$ cat config.mk
export PLATFORM = asap7
export DESIGN_NAME = fifo_rd_stream_adapter
export DESIGN_NICKNAME = d
export VERILOG_FILES = /design/src/rtl/fifo_pkg.sv /design/src/rtl/fifo_sync_buf.sv /design/src/rtl/fifo_rd_stream_adapter.sv
export SDC_FILE = /design/constraint.sdc
export NUM_CORES = 1
export LEC_CHECK = 0
export ABC_CLOCK_PERIOD_IN_PS = 515
export BUFFER_PORTS_ARGS = -buffer_cell BUFx2_ASAP7_75t_R
export CORE_MARGIN = 1
export CORE_UTILIZATION = 45
export CORNER = BC
export DETAILED_ROUTE_END_ITERATION = 10
export PLACE_DENSITY = 0.78
export SETUP_SLACK_MARGIN = 10.0
export SLEW_MARGIN = 10
export SYNTH_ARGS = -nofsm -noshare
export SYNTH_HDL_FRONTEND = slang
export SYNTH_SLANG_ARGS = --single-unit
export TNS_END_PERCENT = 5
$ cat constraint.sdc
# times in ps, capacitances in fF
create_clock -name CLK -period 515 [get_ports CLK]
set_input_delay 77.25 -clock CLK [delete_from_list [all_inputs] [get_ports CLK]]
set_output_delay 77.25 -clock CLK [all_outputs]
set_load 1 [all_outputs]
$ cat src/rtl/fifo_pkg.sv
`default_nettype none
// ---------------------------------------------------------------------------
// fifo_pkg - shared types and helpers for the dual-clock FIFO companions. Rev 1.0
// ---------------------------------------------------------------------------
package fifo_pkg;

  typedef enum logic {
    RUN  = 1'b0,
    DROP = 1'b1
  } rd_adapt_state_t;

  // Occupancy counters need one bit more than the pointers to represent "full".
  function automatic int lvl_width(input int depth);
    return (depth < 2) ? 2 : $clog2(depth) + 1;
  endfunction

endpackage
`default_nettype wire

$ cat src/rtl/fifo_sync_buf.sv
`default_nettype none
// ---------------------------------------------------------------------------
// fifo_sync_buf - single-clock register-array FIFO with push/pop/clear/level. Rev 1.0
// ---------------------------------------------------------------------------
module fifo_sync_buf
  import fifo_pkg::*;
#(
  parameter int WIDTH = 32,
  parameter int DEPTH = 4,
  localparam int PTR_W = $clog2(DEPTH),
  localparam int LVL_W = lvl_width(DEPTH)
) (
  input  logic             clk_i,
  input  logic             rst_i,
  input  logic             clr_i,
  input  logic             push_i,
  input  logic             pop_i,
  input  logic [WIDTH-1:0] data_i,
  output logic [WIDTH-1:0] data_o,
  output logic [LVL_W-1:0] level_o,
  output logic             empty_o,
  output logic             full_o
);

  logic [WIDTH-1:0] mem_q [DEPTH];
  logic [PTR_W-1:0] wr_ptr_q, wr_ptr_d;
  logic [PTR_W-1:0] rd_ptr_q, rd_ptr_d;
  logic [LVL_W-1:0] level_q, level_d;
  logic             push_ok, pop_ok;

  assign empty_o = (level_q == '0);
  assign full_o  = (level_q == LVL_W'(DEPTH));
  assign pop_ok  = pop_i && !empty_o;
  // A push into a full buffer is still accepted when the head leaves in the same cycle.
  assign push_ok = push_i && (!full_o || pop_ok);
  assign data_o  = mem_q[rd_ptr_q];
  assign level_o = level_q;

  always_comb begin
    wr_ptr_d = wr_ptr_q;
    rd_ptr_d = rd_ptr_q;
    level_d  = level_q;
    if (clr_i) begin
      wr_ptr_d = '0;
      rd_ptr_d = '0;
      level_d  = '0;
    end else begin
      if (push_ok) wr_ptr_d = wr_ptr_q + PTR_W'(1);
      if (pop_ok)  rd_ptr_d = rd_ptr_q + PTR_W'(1);
      case ({push_ok, pop_ok})
        2'b10:   level_d = level_q + LVL_W'(1);
        2'b01:   level_d = level_q - LVL_W'(1);
        default: level_d = level_q;
      endcase
    end
  end

  always_ff @(posedge clk_i or posedge rst_i) begin
    if (rst_i) begin
      wr_ptr_q <= '0;
      rd_ptr_q <= '0;
      level_q  <= '0;
      for (int i = 0; i < DEPTH; i++) mem_q[i] <= '0;
    end else begin
      wr_ptr_q <= wr_ptr_d;
      rd_ptr_q <= rd_ptr_d;
      level_q  <= level_d;
      if (push_ok && !clr_i) mem_q[wr_ptr_q] <= data_i;
    end
  end

endmodule
`default_nettype wire

$ cat src/rtl/fifo_rd_stream_adapter.sv
`default_nettype none
// ---------------------------------------------------------------------------
// fifo_rd_stream_adapter - FIFO pop port to valid/ready stream with credit prefetch. Rev 1.0
// ---------------------------------------------------------------------------
module fifo_rd_stream_adapter
  import fifo_pkg::*;
#(
  parameter int BITWIDTH  = 32,
  parameter int BUF_DEPTH = 4,
  localparam int LVL_W    = lvl_width(BUF_DEPTH)
) (
  input  logic                CLK,
  input  logic                RST,
  input  logic                FIFO_EMPTY,
  output logic                FIFO_R_EN,
  input  logic [BITWIDTH-1:0] FIFO_DATA,
  input  logic                FIFO_DATA_VALID,
  input  logic                FLUSH,
  output logic [BITWIDTH-1:0] M_DATA,
  output logic                M_VALID,
  input  logic                M_READY,
  output logic [LVL_W-1:0]    LEVEL,
  output logic                OVERFLOW_ERR
);

  rd_adapt_state_t state_q, state_d;
  logic            inflight_q, inflight_d;
  logic            ovf_q, ovf_d;
  logic            r_en_w;
  logic            head_pop_w;
  logic            push_w;
  logic            flush_w;
  logic            buf_empty_w;
  logic            buf_full_w;
  logic [LVL_W:0]  used_w;
  logic [LVL_W:0]  limit_w;

  assign M_VALID      = !buf_empty_w;
  assign head_pop_w   = M_VALID && M_READY;
  assign flush_w      = FLUSH && (state_q == RUN);
  assign push_w       = FIFO_DATA_VALID && (state_q == RUN) && !FLUSH;
  assign OVERFLOW_ERR = ovf_q;
  assign FIFO_R_EN    = r_en_w;

  // Credit check: buffered + in flight + this pop must fit after this cycle's head pop.
  assign used_w  = (LVL_W+1)'(LEVEL) + (LVL_W+1)'(inflight_q);
  assign limit_w = (LVL_W+1)'(BUF_DEPTH) + (LVL_W+1)'(head_pop_w);

  fifo_sync_buf #(
    .WIDTH (BITWIDTH),
    .DEPTH (BUF_DEPTH)
  ) u_buf (
    .clk_i   (CLK),
    .rst_i   (RST),
    .clr_i   (flush_w),
    .push_i  (push_w),
    .pop_i   (head_pop_w),
    .data_i  (FIFO_DATA),
    .data_o  (M_DATA),
    .level_o (LEVEL),
    .empty_o (buf_empty_w),
    .full_o  (buf_full_w)
  );

  always_ff @(posedge CLK or posedge RST) begin
    if (RST) begin
      state_q    <= RUN;
      inflight_q <= 1'b0;
      ovf_q      <= 1'b0;
    end else begin
      state_q    <= state_d;
      inflight_q <= inflight_d;
      ovf_q      <= ovf_d;
    end
  end

  always_comb begin
    state_d    = state_q;
    inflight_d = r_en_w && !FIFO_EMPTY;
    ovf_d      = ovf_q | (push_w && buf_full_w && !head_pop_w);
    case (state_q)
      RUN:  if (FLUSH && (inflight_q || r_en_w)) state_d = DROP;
      DROP: state_d = RUN;
    endcase
  end

  always_comb begin
    r_en_w = !RST && (state_q == RUN) && !FLUSH && !FIFO_EMPTY && (used_w < limit_w);
  end

`ifndef SYNTHESIS
  a_valid_tracks_inflight: assert property (
    @(posedge CLK) disable iff (RST) FIFO_DATA_VALID == inflight_q
  );
`endif

endmodule
`default_nettype wire

$ cat asap7_excerpts/config.mk
# From asap7/config.mk (excerpt)
# The design's config.mk overrides what is set with ?=.
export DONT_USE_CELLS          = *x1p*_ASAP7* *xp*_ASAP7*
export DONT_USE_CELLS          += SDF* ICG*
export IO_PLACER_H             ?= M4
export IO_PLACER_V             ?= M5
export MIN_ROUTING_LAYER       ?= M2
export MIN_CLK_ROUTING_LAYER   ?= M4
export MAX_ROUTING_LAYER       ?= M7
$ cat asap7_excerpts/tech.lef
# From asap7/lef/asap7_tech_1x_201209.lef (excerpt)
LAYER M1
  TYPE ROUTING ;
  DIRECTION VERTICAL ;
  PITCH 0.036 ;
  WIDTH 0.018 ;
END M1
LAYER M2
  TYPE ROUTING ;
  DIRECTION HORIZONTAL ;
  WIDTH 0.018 ;
  PITCH 0.045 0.036 ;
END M2
LAYER M3
  TYPE ROUTING ;
  DIRECTION VERTICAL ;
  PITCH 0.036 ;
  WIDTH 0.018 ;
END M3
LAYER M4
  TYPE ROUTING ;
  DIRECTION HORIZONTAL ;
  PITCH 0.048 ;
  WIDTH 0.024 ;
END M4
LAYER M5
  TYPE ROUTING ;
  DIRECTION VERTICAL ;
  PITCH 0.048 ;
  WIDTH 0.024 ;
END M5
LAYER M6
  TYPE ROUTING ;
  DIRECTION HORIZONTAL ;
  PITCH 0.064 ;
  WIDTH 0.032 ;
END M6
LAYER M7
  TYPE ROUTING ;
  DIRECTION VERTICAL ;
  PITCH 0.064 ;
  WIDTH 0.032 ;
  TYPE ROUTING ;
  DIRECTION VERTICAL ;
END M7
# From asap7/lef/asap7sc7p5t_28_R_1x_220121a.lef (excerpt)
SITE asap7sc7p5t
  CLASS CORE ;
  SIZE 0.054 BY 0.270 ;
END asap7sc7p5t
$ cat asap7_excerpts/setRC.tcl
# From asap7/setRC.tcl (excerpt)
# kohm/um and fF/um, for estimates until the routed wires are extracted.
set_layer_rc -layer M2 -resistance 4.62311E-02 -capacitance 1.84542E-01
set_layer_rc -layer M3 -resistance 3.63251E-02 -capacitance 1.53955E-01
set_layer_rc -layer M4 -resistance 2.03083E-02 -capacitance 1.89434E-01
set_layer_rc -layer M5 -resistance 1.93005E-02 -capacitance 1.71593E-01
set_layer_rc -layer M6 -resistance 1.18619E-02 -capacitance 1.76146E-01
set_layer_rc -layer M7 -resistance 1.25311E-02 -capacitance 1.47030E-01
set_wire_rc -signal -resistance 3.23151E-02 -capacitance 1.73323E-01
set_wire_rc -clock -resistance 5.13971E-02 -capacitance 1.44549E-01
$ cat asap7_excerpts/cells.lib
/* Parts of the Liberty data used for synthesis and timing (excerpt, values as in the source). It
   holds, for a selection of cell families, the type with the most total area after synthesis (run
   1). It also covers part of the worst setup path after layout (run 1). Delay tables are given for
   some arcs of that path, cut to the rows and columns near its slews and loads. Where several
   tables fit an arc's edges, the slowest sets its delay; tables that set no delay on this path are
   left out. Units and nominal conditions, the same in each file, are given once. Other cells,
   attributes and tables are omitted. */
/* asap7/lib/NLDM/asap7sc7p5t_AO_RVT_FF_nldm_211120.lib.gz */
library (asap7sc7p5t_AO_RVT_FF_nldm_211120) {
  delay_model : table_lookup;
  capacitive_load_unit (1,ff);
  leakage_power_unit : "1pW";
  time_unit : "1ps";
  voltage_unit : "1V";
  input_threshold_pct_fall : 50;
  input_threshold_pct_rise : 50;
  nom_temperature : 0;
  nom_voltage : 0.77;
  output_threshold_pct_fall : 50;
  output_threshold_pct_rise : 50;
  slew_lower_threshold_pct_fall : 10;
  slew_lower_threshold_pct_rise : 10;
  slew_upper_threshold_pct_fall : 90;
  slew_upper_threshold_pct_rise : 90;
  operating_conditions (PVT_0P77V_0C) {
    process : 1;
    temperature : 0;
    voltage : 0.77;
  }
  lu_table_template (delay_template_7x7_x1) {
    variable_1 : input_net_transition;
    variable_2 : total_output_net_capacitance;
  }
  cell (AO21x1_ASAP7_75t_R) {
    area : 0.08748;
    pin (Y) {
      direction : output;
      function : "(A1 * A2) + (B)";
      timing () {
        related_pin : "B";
        timing_sense : positive_unate;
        timing_type : combinational;
        when : "(!A1 * A2)";
        cell_fall (delay_template_7x7_x1) {
          index_1 ("10, 20");
          index_2 ("0.72, 1.44");
          values ( \
            "16.1007, 18.2854", \
            "18.1893, 20.3957" \
          );
        }
      }
    }
    pin (A1) {
      direction : input;
      capacitance : 0.620008;
      rise_capacitance : 0.620008;
      fall_capacitance : 0.611597;
    }
    pin (A2) {
      direction : input;
      capacitance : 0.634173;
      rise_capacitance : 0.634173;
      fall_capacitance : 0.634001;
    }
    pin (B) {
      direction : input;
      capacitance : 0.634463;
      rise_capacitance : 0.626818;
      fall_capacitance : 0.634463;
    }
  }
}
/* asap7/lib/NLDM/asap7sc7p5t_INVBUF_RVT_FF_nldm_220122.lib.gz */
library (asap7sc7p5t_INVBUF_RVT_FF_nldm_211120) {
  lu_table_template (delay_template_7x7_x1) {
    variable_1 : input_net_transition;
    variable_2 : total_output_net_capacitance;
  }
  cell (BUFx2_ASAP7_75t_R) {
    area : 0.0729;
    pin (Y) {
      direction : output;
      function : "A";
      timing () {
        related_pin : "A";
        timing_sense : positive_unate;
        timing_type : combinational;
        cell_fall (delay_template_7x7_x1) {
          index_1 ("5, 10, 20, 40");
          index_2 ("1.44, 2.88");
          values ( \
            "13.3951, 15.6055", \
            "15.033, 17.2451", \
            "18.1586, 20.3794", \
            "22.9131, 25.2633" \
          );
        }
      }
    }
    pin (A) {
      direction : input;
      capacitance : 0.577042;
      rise_capacitance : 0.577042;
      fall_capacitance : 0.576706;
    }
  }
}
/* asap7/lib/NLDM/asap7sc7p5t_OA_RVT_FF_nldm_211120.lib.gz */
library (asap7sc7p5t_OA_RVT_FF_nldm_211120) {
  lu_table_template (delay_template_7x7_x1) {
    variable_1 : input_net_transition;
    variable_2 : total_output_net_capacitance;
  }
  cell (OA211x2_ASAP7_75t_R) {
    area : 0.11664;
    pin (Y) {
      direction : output;
      function : "(A1 * B * C) + (A2 * B * C)";
      timing () {
        related_pin : "A2";
        timing_sense : positive_unate;
        timing_type : combinational;
        cell_fall (delay_template_7x7_x1) {
          index_1 ("80, 160");
          index_2 ("1.44, 2.88");
          values ( \
            "40.6716, 43.6046", \
            "52.8442, 56.0481" \
          );
        }
      }
    }
    pin (A1) {
      direction : input;
      capacitance : 0.541166;
      rise_capacitance : 0.536639;
      fall_capacitance : 0.541166;
    }
    pin (A2) {
      direction : input;
      capacitance : 0.570419;
      rise_capacitance : 0.570067;
      fall_capacitance : 0.570419;
    }
    pin (B) {
      direction : input;
      capacitance : 0.437017;
      rise_capacitance : 0.437017;
      fall_capacitance : 0.430291;
    }
    pin (C) {
      direction : input;
      capacitance : 0.447261;
      rise_capacitance : 0.447261;
      fall_capacitance : 0.439142;
    }
  }
  cell (OA21x2_ASAP7_75t_R) {
    area : 0.10206;
    leakage_power () {
      value : 118.393;
    }
    pin (Y) {
      direction : output;
      function : "(A1 * B) + (A2 * B)";
    }
    pin (A1) {
      direction : input;
      capacitance : 0.618357;
      rise_capacitance : 0.61012;
      fall_capacitance : 0.618357;
    }
    pin (A2) {
      direction : input;
      capacitance : 0.64849;
      rise_capacitance : 0.64849;
      fall_capacitance : 0.648421;
    }
    pin (B) {
      direction : input;
      capacitance : 0.636321;
      rise_capacitance : 0.636321;
      fall_capacitance : 0.629252;
    }
  }
}
/* asap7/lib/NLDM/asap7sc7p5t_SIMPLE_RVT_FF_nldm_211120.lib.gz */
library (asap7sc7p5t_SIMPLE_RVT_FF_nldm_250407) {
  cell (NAND2x1_ASAP7_75t_R) {
    area : 0.08748;
    cell_leakage_power : 73.0228;
    leakage_power () {
      value : 73.0228;
    }
    pin (Y) {
      direction : output;
      function : "(!A) + (!B)";
    }
    pin (A) {
      direction : input;
      capacitance : 1.07898;
      rise_capacitance : 1.07898;
      fall_capacitance : 1.04531;
    }
    pin (B) {
      direction : input;
      capacitance : 1.08055;
      rise_capacitance : 1.07894;
      fall_capacitance : 1.08055;
    }
  }
}
/* asap7/lib/NLDM/asap7sc7p5t_SEQ_RVT_FF_nldm_220123.lib */
library (asap7sc7p5t_SEQ_RVT_FF_nldm_220123) {
  lu_table_template (delay_template_7x7) {
    variable_1 : input_net_transition;
    variable_2 : total_output_net_capacitance;
  }
  cell (DFFASRHQNx1_ASAP7_75t_R) {
    area : 0.37908;
    leakage_power () {
      value : 190.671;
    }
    pin (QN) {
      direction : output;
      function : "IQN";
      timing () {
        related_pin : "CLK";
        timing_sense : non_unate;
        timing_type : rising_edge;
        cell_fall (delay_template_7x7) {
          index_1 ("5, 10, 20");
          index_2 ("0.72, 1.44, 2.88");
          values ( \
            "36.5224, 40.4407, 46.7566", \
            "38.0546, 41.9779, 48.2945", \
            "40.8568, 44.7739, 51.0991" \
          );
        }
      }
    }
    pin (CLK) {
      direction : input;
      capacitance : 0.503152;
      rise_capacitance : 0.503152;
      fall_capacitance : 0.502958;
    }
    pin (D) {
      direction : input;
      capacitance : 0.623429;
      rise_capacitance : 0.623429;
      fall_capacitance : 0.620511;
    }
    pin (RESETN) {
      direction : input;
      capacitance : 0.802909;
      rise_capacitance : 0.802909;
      fall_capacitance : 0.800303;
    }
    pin (SETN) {
      direction : input;
      capacitance : 1.16446;
      rise_capacitance : 1.16211;
      fall_capacitance : 1.16446;
    }
    ff (IQN,IQNN) {
      clear : "!SETN";
      clocked_on : "CLK";
      next_state : "!D";
      preset : "!RESETN";
    }
  }
}
== After elaboration in Yosys (flattened, before gate mapping) ==
Index checks and enable logic that the tools add are counted.

* Logic and storage cells: 70
* Flip-flop bits (word level): 138
* Output and inout bits: 38
* Input bits: 38

* Bitwise gates (word level): 4
* Equal/unequal tests: 3
* Reduce and logical (&&, ||, !) cells: 29
* Order comparisons: 4
* Add/subtract/negate cells: 6
* Muxes and demuxes: 14

{| class="wikitable"
|+ Operator list
! operator !! number
|-
| $bwmux W128 || 1
|-
| $mux W32 || 3
|-
| $bmux W32 S2 || 1
|-
| $demux W32 S2 || 1
|-
| $logic_and A1 B1 Y1 || 16
|-
| $mux W2 || 4
|-
| $logic_not A1 Y1 || 7
|-
| $ge A3 B3 Y1 const B || 2
|-
| $not A2 Y3 || 2
|-
| $pmux W3 S2 || 1
|-
| $add A2 B1 Y2 const B || 2
|-
| $add A3 B1 Y4 || 1
|-
| $add A3 B1 Y4 const A || 1
|-
| $lt A4 B4 Y1 || 1
|-
| $reduce_bool A2 Y1 || 2
|-
| $add A3 B1 Y3 const B || 1
|-
| $eq A3 B3 Y1 const B || 1
|-
| $logic_not A3 Y1 || 1
|-
| $lt A3 B1 Y1 const B || 1
|-
| $mux W3 || 1
|-
| $reduce_bool A3 Y1 || 1
|-
| $sub A3 B1 Y3 const B || 1
|-
| $eq A2 B1 Y1 const B || 1
|-
| $eq A2 B2 Y1 const B || 1
|-
| 5 further kinds || 6
|}

== Logic depth before layout (Yosys ltp) ==
Gate-level depths: netlist (run 1).

* Word-level depth: 10
* Depth in mapped cells: 9
* Gate-level depth less buffers: 5

== By module ==
From an unflattened synthesis (run 1), not the netlist that was laid out.

* Cells, all modules: 816
* Area, all modules: 109.802 um^2

{| class="wikitable"
|+ By module, submodules not included
! module !! area an instance (um^2) !! cells an instance !! times used
|-
| fifo_sync_buf || 107.046 || 794 || 1
|-
| fifo_rd_stream_adapter || 2.756 || 22 || 1
|}

== Worst setup path before layout (run 1) ==
No wires, ideal clock.

* Path kind: input -> output
* Start point: input port RST
* End point: output port FIFO_R_EN
* Stages: 2
* Data required time: 437.8 ps
* Data arrival time: 441.6 ps
* Path slack: -3.9 ps
* Buffers on the path: 0
* Cell sequence: INVx1 -> AND5x1

* Word-level cells in the longest chain between the ends: 5

{| class="wikitable"
|+ RTL lines
! element !! RTL line !! RTL
|-
| from (decl) || fifo_rd_stream_adapter.sv:13 || <nowiki>input logic RST,</nowiki>
|-
| $logic_not A1 Y1 (no line) || - ||
|-
| $logic_and A1 B1 Y1 (4 in a row) || fifo_rd_stream_adapter.sv:88 || <nowiki>r_en_w = !RST && (state_q == RUN) && !FLUSH && !FIFO_EMPTY && (used_w < limit_w);</nowiki>
|-
| to (decl) || fifo_rd_stream_adapter.sv:15 || <nowiki>output logic FIFO_R_EN,</nowiki>
|}

Every way passes these cells.

== Worst setup path after layout (run 1) ==
* Start point: register u_buf.rd_ptr_q[0]
* End point: output port M_DATA[14]

* Word-level cells in the longest chain between the ends: 4

{| class="wikitable"
|+ RTL lines
! element !! RTL line !! RTL
|-
| from (decl) || fifo_sync_buf.sv:27 || <nowiki>logic [PTR_W-1:0] rd_ptr_q, rd_ptr_d;</nowiki>
|-
| from (signal assigned) || fifo_sync_buf.sv:66 || <nowiki>rd_ptr_q <= rd_ptr_d;</nowiki>
|-
| $not A2 Y3 (not written as such) || fifo_sync_buf.sv:36 || <nowiki>assign data_o = mem_q[rd_ptr_q];</nowiki>
|-
| $bmux W32 S2 || fifo_sync_buf.sv:36 ||
|-
| $mux W32 (not written as such) (2 in a row) || fifo_sync_buf.sv:36 ||
|-
| to (decl) || fifo_rd_stream_adapter.sv:19 || <nowiki>output logic [BITWIDTH-1:0] M_DATA,</nowiki>
|}

Every way passes these cells. The select of a mux whose other input is x is not followed.

== Cells and area after synthesis (run 1), for the excerpt's cell types ==
{| class="wikitable"
|+ Instances and area
! library cell !! number !! total area (um^2)
|-
| DFFASRHQNx1 || 138 || 52.313
|-
| NAND2x1 || 165 || 14.434
|-
| OA21x2 || 132 || 13.472
|-
| AO21x1 || 67 || 5.861
|-
| OA211x2 || 32 || 3.732
|-
| BUFx2 || 23 || 1.677
|-
| types not in the excerpt (21) || 166 || 13.064
|-
| all cells || 723 || 104.553
|}

== Cell delays on the worst setup path of the routed design (run 1) ==
With extracted wires. A load is pins plus wire; the timer also models wire resistance, so a delay can differ from the table's value at that load.

* Path kind: register -> output
* Clock arrival at the launching flip-flop: 61.7 ps

{| class="wikitable"
|+ Arcs
! library cell !! pins !! edges !! wire delay to the input (ps) !! slew at the input (ps) !! output load (fF) !! arc delay (ps) !! arrival at the output (ps)
|-
| DFFASRHQNx1 || CLK->QN || rise->fall || 0.0 || 11.4 || 2.08 || 45.1 || 106.8
|-
| BUFx6f || A->Y || fall->fall || 0.1 || 23.0 || 88.83 || 37.5 || 144.4
|-
| OA211x2 || A2->Y || fall->fall || 42.4 || 152.6 || 0.67 || 50.0 || 236.8
|-
| AO21x1 || B->Y || fall->fall || 0.0 || 13.1 || 1.12 || 17.9 || 254.8
|-
| BUFx2 || A->Y || fall->fall || 0.2 || 10.3 || 1.27 || 14.8 || 269.7
|}

* Data arrival time: 269.9 ps
* Data required time: 437.8 ps
* Path slack: 167.9 ps

==> results of run 1 <==
area by class of cell:
class | instances | share of cell area (%)
clock buffers | 23 | 3.753
clock inverters | 8 | 0.5727
inverters | 75 | 2.790
multi-input cells | 457 | 36.41
flip-flops and latches | 138 | 43.72
well taps | 112 | 2.729
tie cells | 138 | 5.044
repair buffers | 80 | 4.984
per-stage QoR:
step	total power [W]	util, %
6_report	0.001342	52.15
5_1_grt	0.001385	52.15
4_1_cts	0.001349	52.15
3_5_place_dp	0.0009356	49.90
3_3_place_gp	0.0009315	49.90
2_1_floorplan	0.0008733	-
cell families (layout without fill, tap and decap cells):
group,after synthesis,after routing,synth area share (%)
flops,138,138,50.03
compound gates,235,235,22.65
buf+inv,127,186,8.311
xor+xnor,1,1,0.1534
simple gates,221,221,18.81
other cells,1,138,0.04184
per-layer routing:
layer | up-vias | global-route usage (%) | part of all wire [%]
M6 | 0 | 0 | 0
M5 | 0 | 2.232 | 2.7
M1 | 2579 | - | -
M2 | 3764 | 17.96 | 41
M3 | 324 | 14.79 | 49
M4 | 57 | 2.248 | 8.1
M7 | - | 0 | 0
critical path: stages (launching register included):
cell         delay [ps]
DFFASRHQNx1          45
BUFx6f               38
OA211x2              50
AO21x1               18
BUFx2                15
how the worst max path moves through the flow:
stage                                  from               to  slack [ps]  depth (start not counted)
after floorplan                         RST        FIFO_R_EN         158                          2
after global placement              M_READY  u_buf.mem_q[11]         193                          6
after detailed placement            M_READY  u_buf.mem_q[11]         188                          6
after CTS                 u_buf.rd_ptr_q[1]       M_DATA[30]         163                          4
after global routing      u_buf.rd_ptr_q[1]       M_DATA[30]         153                          4
final                     u_buf.rd_ptr_q[0]       M_DATA[14]         168                          4
state kept, by name, indices dropped and copies added, names as in the netlist:
name	flops
OVERFLOW_ERR	1
u_buf.level_o	3
u_buf.rd_ptr_q	2
inflight_q	1
u_buf.wr_ptr_q	2
state_q	1
u_buf.mem_q	128
layout by cell type (no fill, tap or decap):
cell / netlist / layout
AOI21x1: 1 / 1
OR4x2: 0 / 4
NAND3x1: 2 / 2
INVx3: 1 / 5
BUFx6f: 14 / 1
AND4x1: 2 / 2
BUFx3: 13 / 4
BUFx10: 0 / 16
AOI221x1: 1 / 1
NOR3x1: 1 / 1
DFFASRHQNx1: 138 / 138
NAND2x1: 165 / 165
INVx1: 74 / 73
OA211x2: 32 / 32
OR2x2: 1 / 1
TIEHIx1: 1 / 138
BUFx12: 0 / 3
OA21x2: 132 / 132
BUFx4: 0 / 1
INVx5: 0 / 2
BUFx2: 23 / 76
AO21x1: 67 / 67
AOI211x1: 1 / 1
AND2x2: 1 / 1
AND3x1: 5 / 5
XNOR2x2: 1 / 1
AND5x1: 1 / 1
INVx4: 0 / 3
NOR2x1: 34 / 34
OR3x1: 5 / 5
BUFx8: 0 / 2
OAI21x1: 1 / 1
where the power goes:
part	leakage, nW	internal [W]	switching, W
logic	38.4	0.000209	0.000147
clock network	4.75	0.000251	0.000162
registers	17.1	0.000498	0.0000744
total	60.2	0.000958	0.000384
==> metrics.txt, run 1 <==
outcome finished clean; CP required 438 ps; Layout area overhead 14.45%; first-pass GRT wire length 2.974 mm; post-route ant nets 0; most frequent cells after synthesis NAND2x1 (165), DFFASRHQNx1 (138), OA21x2 (132); Post-Place Worst Slack 188.5 ps; post-synth top area cell DFFASRHQNx1; Post-synth ARST share 100.0%; fin crit period 347.1 ps; CP Launch Type register; worst slew pin tran 234.1 ps; Synth cell types 27; sequential area share after synthesis 50.03%; final instance area 119.7 um^2; r2r startpoint u_buf.level_o[2]; Placed Instances 1000; syn avg cell area 0.1446 um^2; Iteration-0 DRC Markers 156; vias 6724; I/O pin count 76; Worst Setup Path Type register to output port; RSZ-0062 raised after global routing false; largest net degree at the start of global routing 93; per-cell routed wire length 1.735 um; DP Area 114.5 um^2; die height 17.24 um; share of layout cells above drive strength 1 30.90%; WL M2 725 um; Multi-input gate area 43.57 um^2; FF+latch count, synth 138; diodes inserted 0; CTS root buffer BUFx4; H-tree Lvls 4; Setup Skew 5.561 ps; setup ws final 167.9 ps; Reg clk slew, reported paths 12 ps; Total GRT Usage 7.562%; depth of the worst register-to-register path 5; Rel. slew slack 26.85%; core area 229.4 um^2; clock sink count 138; final hold violation count 0; CTS Hold Bufs 0; vias in the first global route 6181; IO Port Bufs 75; Final Non-Filler Cells 1031; post-synthesis cell count 723; Tcrit/Tclk final 67.40%; DR pass1 iterations 3; most common cell in the synthesized netlist NAND2x1; # Max-Cap Violations 0; predominant post-synthesis flop cell DFFASRHQNx1; clock latency on the worst-skew pair 63 ps; Worst VDD drop 0.003571 V; Post-Syn Area 104.6 um^2; final slew viol count 0; Worst EP arrival 270 ps; WL M4 145 um; setup_tns 0 ps; maximum clock rate 2881 MHz; leakage dissipation 60.21 nW; fill count 1193; Die Wd 17.24 um; full die area 297.3 um^2; Critical Path Fanout Max 92; FP Rows 56; cts repair resizes 0; gpl congestion 0.5378; # DRC 0; top cells by area, synth DFFASRHQNx1 (50%), NAND2x1 (14%), OA21x2 (13%); hpwl dp 1.098 mm; hold crit path type input pin to register; Avg Vias per Cell 6.522; HP Start FLUSH; endpoints failing setup 0; CTS tree done; Final Net Count 945; crit path capture type output port; worst hold path depth 2; # Post-CTS Setup Buffers 0; Reg2Reg Setup Slack 215 ps; RR Endpoint u_buf.mem_q[31]; worst hold slack 27.30 ps; Starting Density 45.57%; Clock Path Buffers 2; Worst Hold Endpoint u_buf.level_o[1]; DR WL M3 869 um; sequential cell area 52.31 um^2; Post-Route WL 1.789 mm; TritonCTS Buffers 17; total grt overflow 0; Power Dens Cells 11210 nW/um^2; Synthesis Warnings 1; top cell type's share of synthesized area 50.03%
No activity file was read; power rests on OpenSTA's default activity.
==> run 2, diff against run 1 <==
--- a/config.mk
+++ b/config.mk
@@ -5,13 +5,14 @@
 export SDC_FILE = /design/constraint.sdc
 export NUM_CORES = 1
 export LEC_CHECK = 0
-export ABC_CLOCK_PERIOD_IN_PS = 515
+export ABC_AREA = 1
+export ABC_CLOCK_PERIOD_IN_PS = 340
 export BUFFER_PORTS_ARGS = -buffer_cell BUFx2_ASAP7_75t_R
 export CORE_MARGIN = 1
 export CORE_UTILIZATION = 45
 export CORNER = BC
 export DETAILED_ROUTE_END_ITERATION = 10
-export PLACE_DENSITY = 0.78
+export PLACE_DENSITY = 0.75
 export SETUP_SLACK_MARGIN = 10.0
 export SLEW_MARGIN = 10
 export SYNTH_ARGS = -nofsm -noshare
==> constraint.sdc (replaced) <==
# times in ps, capacitances in fF
create_clock -name CLK -period 340 [get_ports CLK]
set_input_delay 51 -clock CLK [delete_from_list [all_inputs] [get_ports CLK]]
set_output_delay 51 -clock CLK [all_outputs]
set_load 1 [all_outputs]
==> metrics.txt, run 2 <==
DP Area 113.4 um^2; net switching share of the total power 30.69%; predominant post-synthesis flop cell DFFASRHQNx1; # Post-CTS Setup Buffers 0; FF+latch count, synth 138; DR WL M3 929 um; Starting Density 45.64%; CP peak stage delay 45 ps; Clock power frac 23.4%; Placed Instances 961; outcome finished clean; share of layout cells above drive strength 1 30.92%; die height 17.01 um; Synthesis Warnings 1; CP cell instances INVx2 -> BUFx6f -> AO21x1 -> AO21x1 -> NAND2x1 -> BUFx2; top routing layer in use M5; top cell type's share of synthesized area 51.60%; post-synth top area cell DFFASRHQNx1; Reg clk slew, reported paths 12 ps; P_sw 0.0008570 W; gpl congestion 0.5276; CP required 289 ps; cts repair resizes 0; IO Port Bufs 75; hpwl dp 1.248 mm; leakage dissipation 62.01 nW; endpoints failing setup 0; Total GRT Usage 8.420%; H-tree Lvls 4; Post-Syn Area 101.4 um^2; Worst Setup Path Type register to output port; # Max-Cap Violations 0; DR pass1 iterations 4; Setup Skew 3.587 ps; crit path capture type output port; RSZ-0062 raised after global routing false; sequential share of power 39.7%; per-cell routed wire length 1.950 um; Power Dens Cells 23500 nW/um^2; total grt overflow 0; Top Family by Delay on Critical Path buffers and inverters; final hold violation count 0; hold crit path type input pin to register; CTS Hold Bufs 0; CTS tree done; setup_tns 0 ps; Critical Path Fanout Max 33; Layout area overhead 17.20%; post-route ant nets 0; # DRC 0; most frequent cells in the layout NAND2x1 (170), DFFASRHQNx1 (138), TIEHIx1 (138), AO21x1 (133), OA21x2 (130); FP Rows 55; I/O pin count 76; CP Launch Type register; Final Net Count 908; Tcrit/Tclk final 93.70%; Iteration-0 DRC Markers 148; Post-synth ARST share 100.0%; Comb pwr share 36.9%; WL M4 226 um; core area 222.1 um^2; syn avg cell area 0.1516 um^2; most frequent cells after synthesis NAND2x1 (170), DFFASRHQNx1 (138), AO21x1 (133); Most common cell on crit path AO21x1; WL M2 733 um; max reg flops 128; first-pass GRT wire length 3.109 mm; maximum clock rate 3139 MHz; post-synthesis cell count 669; Final Non-Filler Cells 993; vias in the first global route 6249; clock sink count 138; Most flops, register u_buf.mem_q; diodes inserted 0; top cells by area, synth DFFASRHQNx1 (52%), NAND2x1 (15%), OA21x2 (13%); Slowest-stage cell, CP DFFASRHQNx1; final slew viol count 0; vias 6801; Post-Route WL 1.936 mm; TritonCTS Buffers 17; worst slew pin tran 188.3 ps; Worst EP arrival 268 ps; most common cell in the synthesized netlist NAND2x1; Clock Path Buffers 2; final instance area 118.8 um^2; most common cell after layout, fill and taps aside NAND2x1; Avg Vias per Cell 6.849; full die area 289.3 um^2; Worst VDD drop 0.005310 V; Internal 0.001936 W; Die Wd 17.01 um; Rel. slew slack 41.17%; fin crit period 318.6 ps; clock latency on the worst-skew pair 61 ps; CP Buf/Inv Count 3; CTS root buffer BUFx4; Synth cell types 21; sequential area share after synthesis 51.60%; largest net degree at the start of global routing 67
==> run 2: cell types whose count changed in the layout (fill, tap and decap cells not counted), moves of 4 or more <==
cell / delta
AO21x1: +66
BUFx3: +8
BUFx6f: +4
INVx1: -63
INVx2: +5
NAND2x1: +5
NAND2x2: +5
NOR2x1: -28
OA211x2: -31
OAI21x1: +5
OR3x1: -5
==> run 2: final timing paths <==
check / end / cells past startpoint / start / slack, ps
min reg2reg: OVERFLOW_ERR / 2 / OVERFLOW_ERR / 47
max in group asynchronous: u_buf.mem_q[62] / 3 / RST / 217
min in group asynchronous: u_buf.mem_q[123] / 2 / RST / 7
max: M_DATA[23] / 6 / u_buf.rd_ptr_q[0] / 21
min: state_q / 2 / FLUSH / 4
max reg2reg: u_buf.mem_q[26] / 8 / u_buf.level_o[0] / 71
==> run 2: layout make-up <==
cell class,instances,area [um^2]
tap,110,3.208
tie,138,6.036
clock buffer,28,5.161
timing repair buffer,92,7.246
clock inverter,4,0.2916
fill,1155,103.3
inverter,16,0.8019
multi-input combinational,467,43.77
sequential,138,52.31
==> run 2: logic make-up after synthesis <==
group | count (synthesis) | synth area share, %
and+or+nand+nor | 197 | 17.77
AOI/OAI and AO/OA | 270 | 25.37
other | 1 | 0.04314
DFF | 138 | 51.60
buffers and inverters | 63 | 5.220
==> run 2: through the flow <==
stage | utilization, % | hold slack [ps] | power [W] | setup WS (ps)
after floorplan | - | 44.90 | 0.001968 | 31.46
after global placement | 51.04 | 46.26 | 0.002141 | 85.29
after detailed placement | 51.04 | 46.92 | 0.002149 | 84.50
after CTS | 53.50 | 1.479 | 0.002805 | 34.90
after global routing | 53.50 | 0.9158 | 0.002883 | 23.46
final | 53.50 | 4.148 | 0.002793 | 21.42
==> run 2: per-layer routing <==
metal  vias up  GRT usage, %
M1        2502             -
M2        3832         20.59
M3         410         15.98
M4          57         3.025
M5           0         2.051
M6           0             0
M7           -             0
==> run 2: power by group through the flow <==
stage	clock network (W)	registers, W	logic (W)
after global placement	0	0.00112	0.00102
after CTS	0.000661	0.00111	0.00104
final	0.000655	0.00111	0.00103
after detailed placement	0	0.00112	0.00103
after floorplan	0	0.00110	0.000865
after global routing	0.000678	0.00112	0.00109
==> run 3, diff against run 2 <==
--- a/config.mk
+++ b/config.mk
@@ -17,5 +17,7 @@
 export SLEW_MARGIN = 10
 export SYNTH_ARGS = -nofsm -noshare
 export SYNTH_HDL_FRONTEND = slang
+export SYNTH_HIERARCHICAL = 1
+export SYNTH_MINIMUM_KEEP_SIZE = 0
 export SYNTH_SLANG_ARGS = --single-unit
 export TNS_END_PERCENT = 5
==> metrics.txt, run 3 <==
Reg2Reg Setup Slack 29 ps; Clock Path Buffers 2; Clock power frac 23.5%; diodes inserted 0; final slew viol count 0; Iteration-0 DRC Markers 121; Setup Skew 3.717 ps; WL M2 797 um; Layout area overhead 15.05%; vias in the first global route 6994; # Max-Cap Violations 0; Tcrit/Tclk final 91.60%; Comb pwr share 41.6%; Most flops, register u_buf/mem_q; post-synthesis cell count 786; largest net degree at the start of global routing 67; Post-Syn Area 110.9 um^2; Die Wd 17.70 um; # Post-CTS Setup Buffers 0; TritonCTS Buffers 17; post-synth top area cell DFFASRHQNx1; leakage dissipation 62.69 nW; RR Endpoint u_buf/mem_q[111]; hold crit path type input pin to asynchronous set/reset pin; IO Port Bufs 75; H-tree Lvls 4; most frequent cells after synthesis DFFASRHQNx1 (138), AOI21x1 (134), AO21x1 (131); I/O pin count 76; clock latency on the worst-skew pair 62 ps; DR WL M3 1.076 mm; CP Launch Type register; Slowest-stage cell, CP BUFx3; most frequent cells in the layout DFFASRHQNx1 (138), TIEHIx1 (138), AOI21x1 (134), AO21x1 (131), INVx1 (113); CP peak stage delay 47 ps; CTS Hold Bufs 1; top cell type's share of synthesized area 47.19%; Reg clk slew, reported paths 12 ps; Top Family by Delay on Critical Path buffers and inverters; Synth cell types 28; Worst Setup Path Type register to output port; fill count 1291; Internal 0.001784 W; CTS root buffer BUFx4; hpwl dp 1.392 mm; Most common cell on crit path AO21x1; post-route ant nets 0; final instance area 127.5 um^2; most common cell in the synthesized netlist DFFASRHQNx1; vias 7473; predominant post-synthesis flop cell DFFASRHQNx1; cts repair resizes 0; Avg Vias per Cell 6.732; max reg flops 128; Critical Path Fanout Max 66; final hold violation count 0; Rel. slew slack 51.16%; Starting Density 46.00%; FP Rows 57; worst slew pin tran 156.3 ps; outcome finished clean; sequential share of power 34.9%; CP required 289 ps; depth of the worst register-to-register path 11; CTS tree done; sequential area share after synthesis 47.19%; top cells by area, synth DFFASRHQNx1 (47%), AOI21x1 (14%), AO21x1 (10%); syn avg cell area 0.1410 um^2; r2r startpoint u_buf/level_o[0]; net switching share of the total power 35.16%; setup_tns 0 ps; Worst VDD drop 0.006773 V; clock sink count 138; fin crit period 311.4 ps; core area 241.0 um^2; Final Net Count 1021; RSZ-0062 raised after global routing false; full die area 313.1 um^2; per-cell routed wire length 1.905 um; total grt overflow 0; Post-synth ARST share 100.0%; endpoints failing setup 0; Post-Route WL 2.115 mm; gpl congestion 0.5396; first-pass GRT wire length 3.467 mm; crit path capture type output port; WL M4 190 um; DR pass1 iterations 4; FF+latch count, synth 138; maximum clock rate 3211 MHz; DP Area 122.1 um^2; Util after Layout 52.92%; share of layout cells above drive strength 1 21.18%; die height 17.70 um; CP Buf/Inv Count 2; # DRC 0; Total GRT Usage 8.298%; Synthesis Warnings 33; CP cell instances BUFx3 -> AO21x1 -> AO21x1 -> NAND2x1 -> BUFx2; Worst EP arrival 260 ps; Power Dens Cells 21570 nW/um^2; P_sw 0.0009673 W
==> run 3: changes by cell type after synthesis, moves of 5 or more <==
cell	delta
BUFx2	+7
BUFx12f	+7
AOI21x1	+134
BUFx6f	-9
NOR2x1	+5
OA21x2	-66
NAND2x1	-62
INVx1	+103
==> run 3: layout make-up <==
class                           count  area, um^2  area share, %
Clock buffer                       24       4.666          3.658
Clock inverter                      8      0.6561         0.5145
Inverter                          118       5.278          4.139
Multi-Input combinational cell    475       47.53          37.27
Sequential cell                   138       52.31          41.02
Tap cell                          114       3.324          2.607
Tie cell                          138       6.036          4.733
Timing Repair Buffer               95       7.727          6.059
==> run 3: layer usage <==
metal	up-vias	part of all wire, %	GRT usage [%]
M1	2797	-	-
M2	4203	38	19.15
M3	411	51	16.82
M4	62	9.0	2.559
M5	0	2.4	2.085
M6	0	0	0
M7	-	0	0
==> run 3: cells by family (layout without fill, tap and decap cells) <==
logic type,count (synthesis),in the layout,share of synthesized area [%]
flip-flops,138,138,47.19
AND/OR/NAND/NOR,139,139,11.71
AO/OA/AOI/OAI,334,334,30.88
XOR/XNOR,2,2,0.2894
buffers and inverters,171,245,9.851
other,2,138,0.07892
==> run 3: worst max path at each step <==
stage,depth (start not counted),start,to,slack [ps]
after global routing,6,u_buf/rd_ptr_q[1],M_DATA[15],21
after floorplan,1,RST,u_buf/level_o[0],37
after CTS,6,u_buf/rd_ptr_q[1],M_DATA[25],32
after global placement,10,u_buf/level_o[1],u_buf/mem_q[86],42
after detailed placement,10,u_buf/level_o[1],u_buf/mem_q[69],40
final,5,u_buf/rd_ptr_q[0],M_DATA[29],29
==> run 3: power by group through the flow <==
stage | Sequential [W] | Clock, W | Combinational, W
floorplan | 0.000961 | 0 | 0.000939
global placement | 0.000969 | 0 | 0.00114
detailed placement | 0.000970 | 0 | 0.00115
CTS | 0.000960 | 0.000651 | 0.00116
global route | 0.000971 | 0.000670 | 0.00121
finish | 0.000960 | 0.000647 | 0.00114
==> run 3: worst register-to-register path: cells and delay by family, from the launching register on <==
kind / cells / stage delay (ps)
buffers and inverters: 4 / 63
AO/OA/AOI/OAI: 2 / 54
AND/OR/NAND/NOR: 5 / 120
flip-flops: 1 / 59
==> run 3: per-stage QoR <==
stage          power (W)  hold WS [ps]  instances  setup WS, ps
2_1_floorplan   0.001900         41.72        922         37.30
3_3_place_gp    0.002111         43.93       1077         42.12
3_5_place_dp    0.002121         44.70       1077         39.89
4_1_cts         0.002766         2.975       1110         31.89
5_1_grt         0.002851         1.967       1110         21.09
6_report        0.002751         4.464       1110         28.56
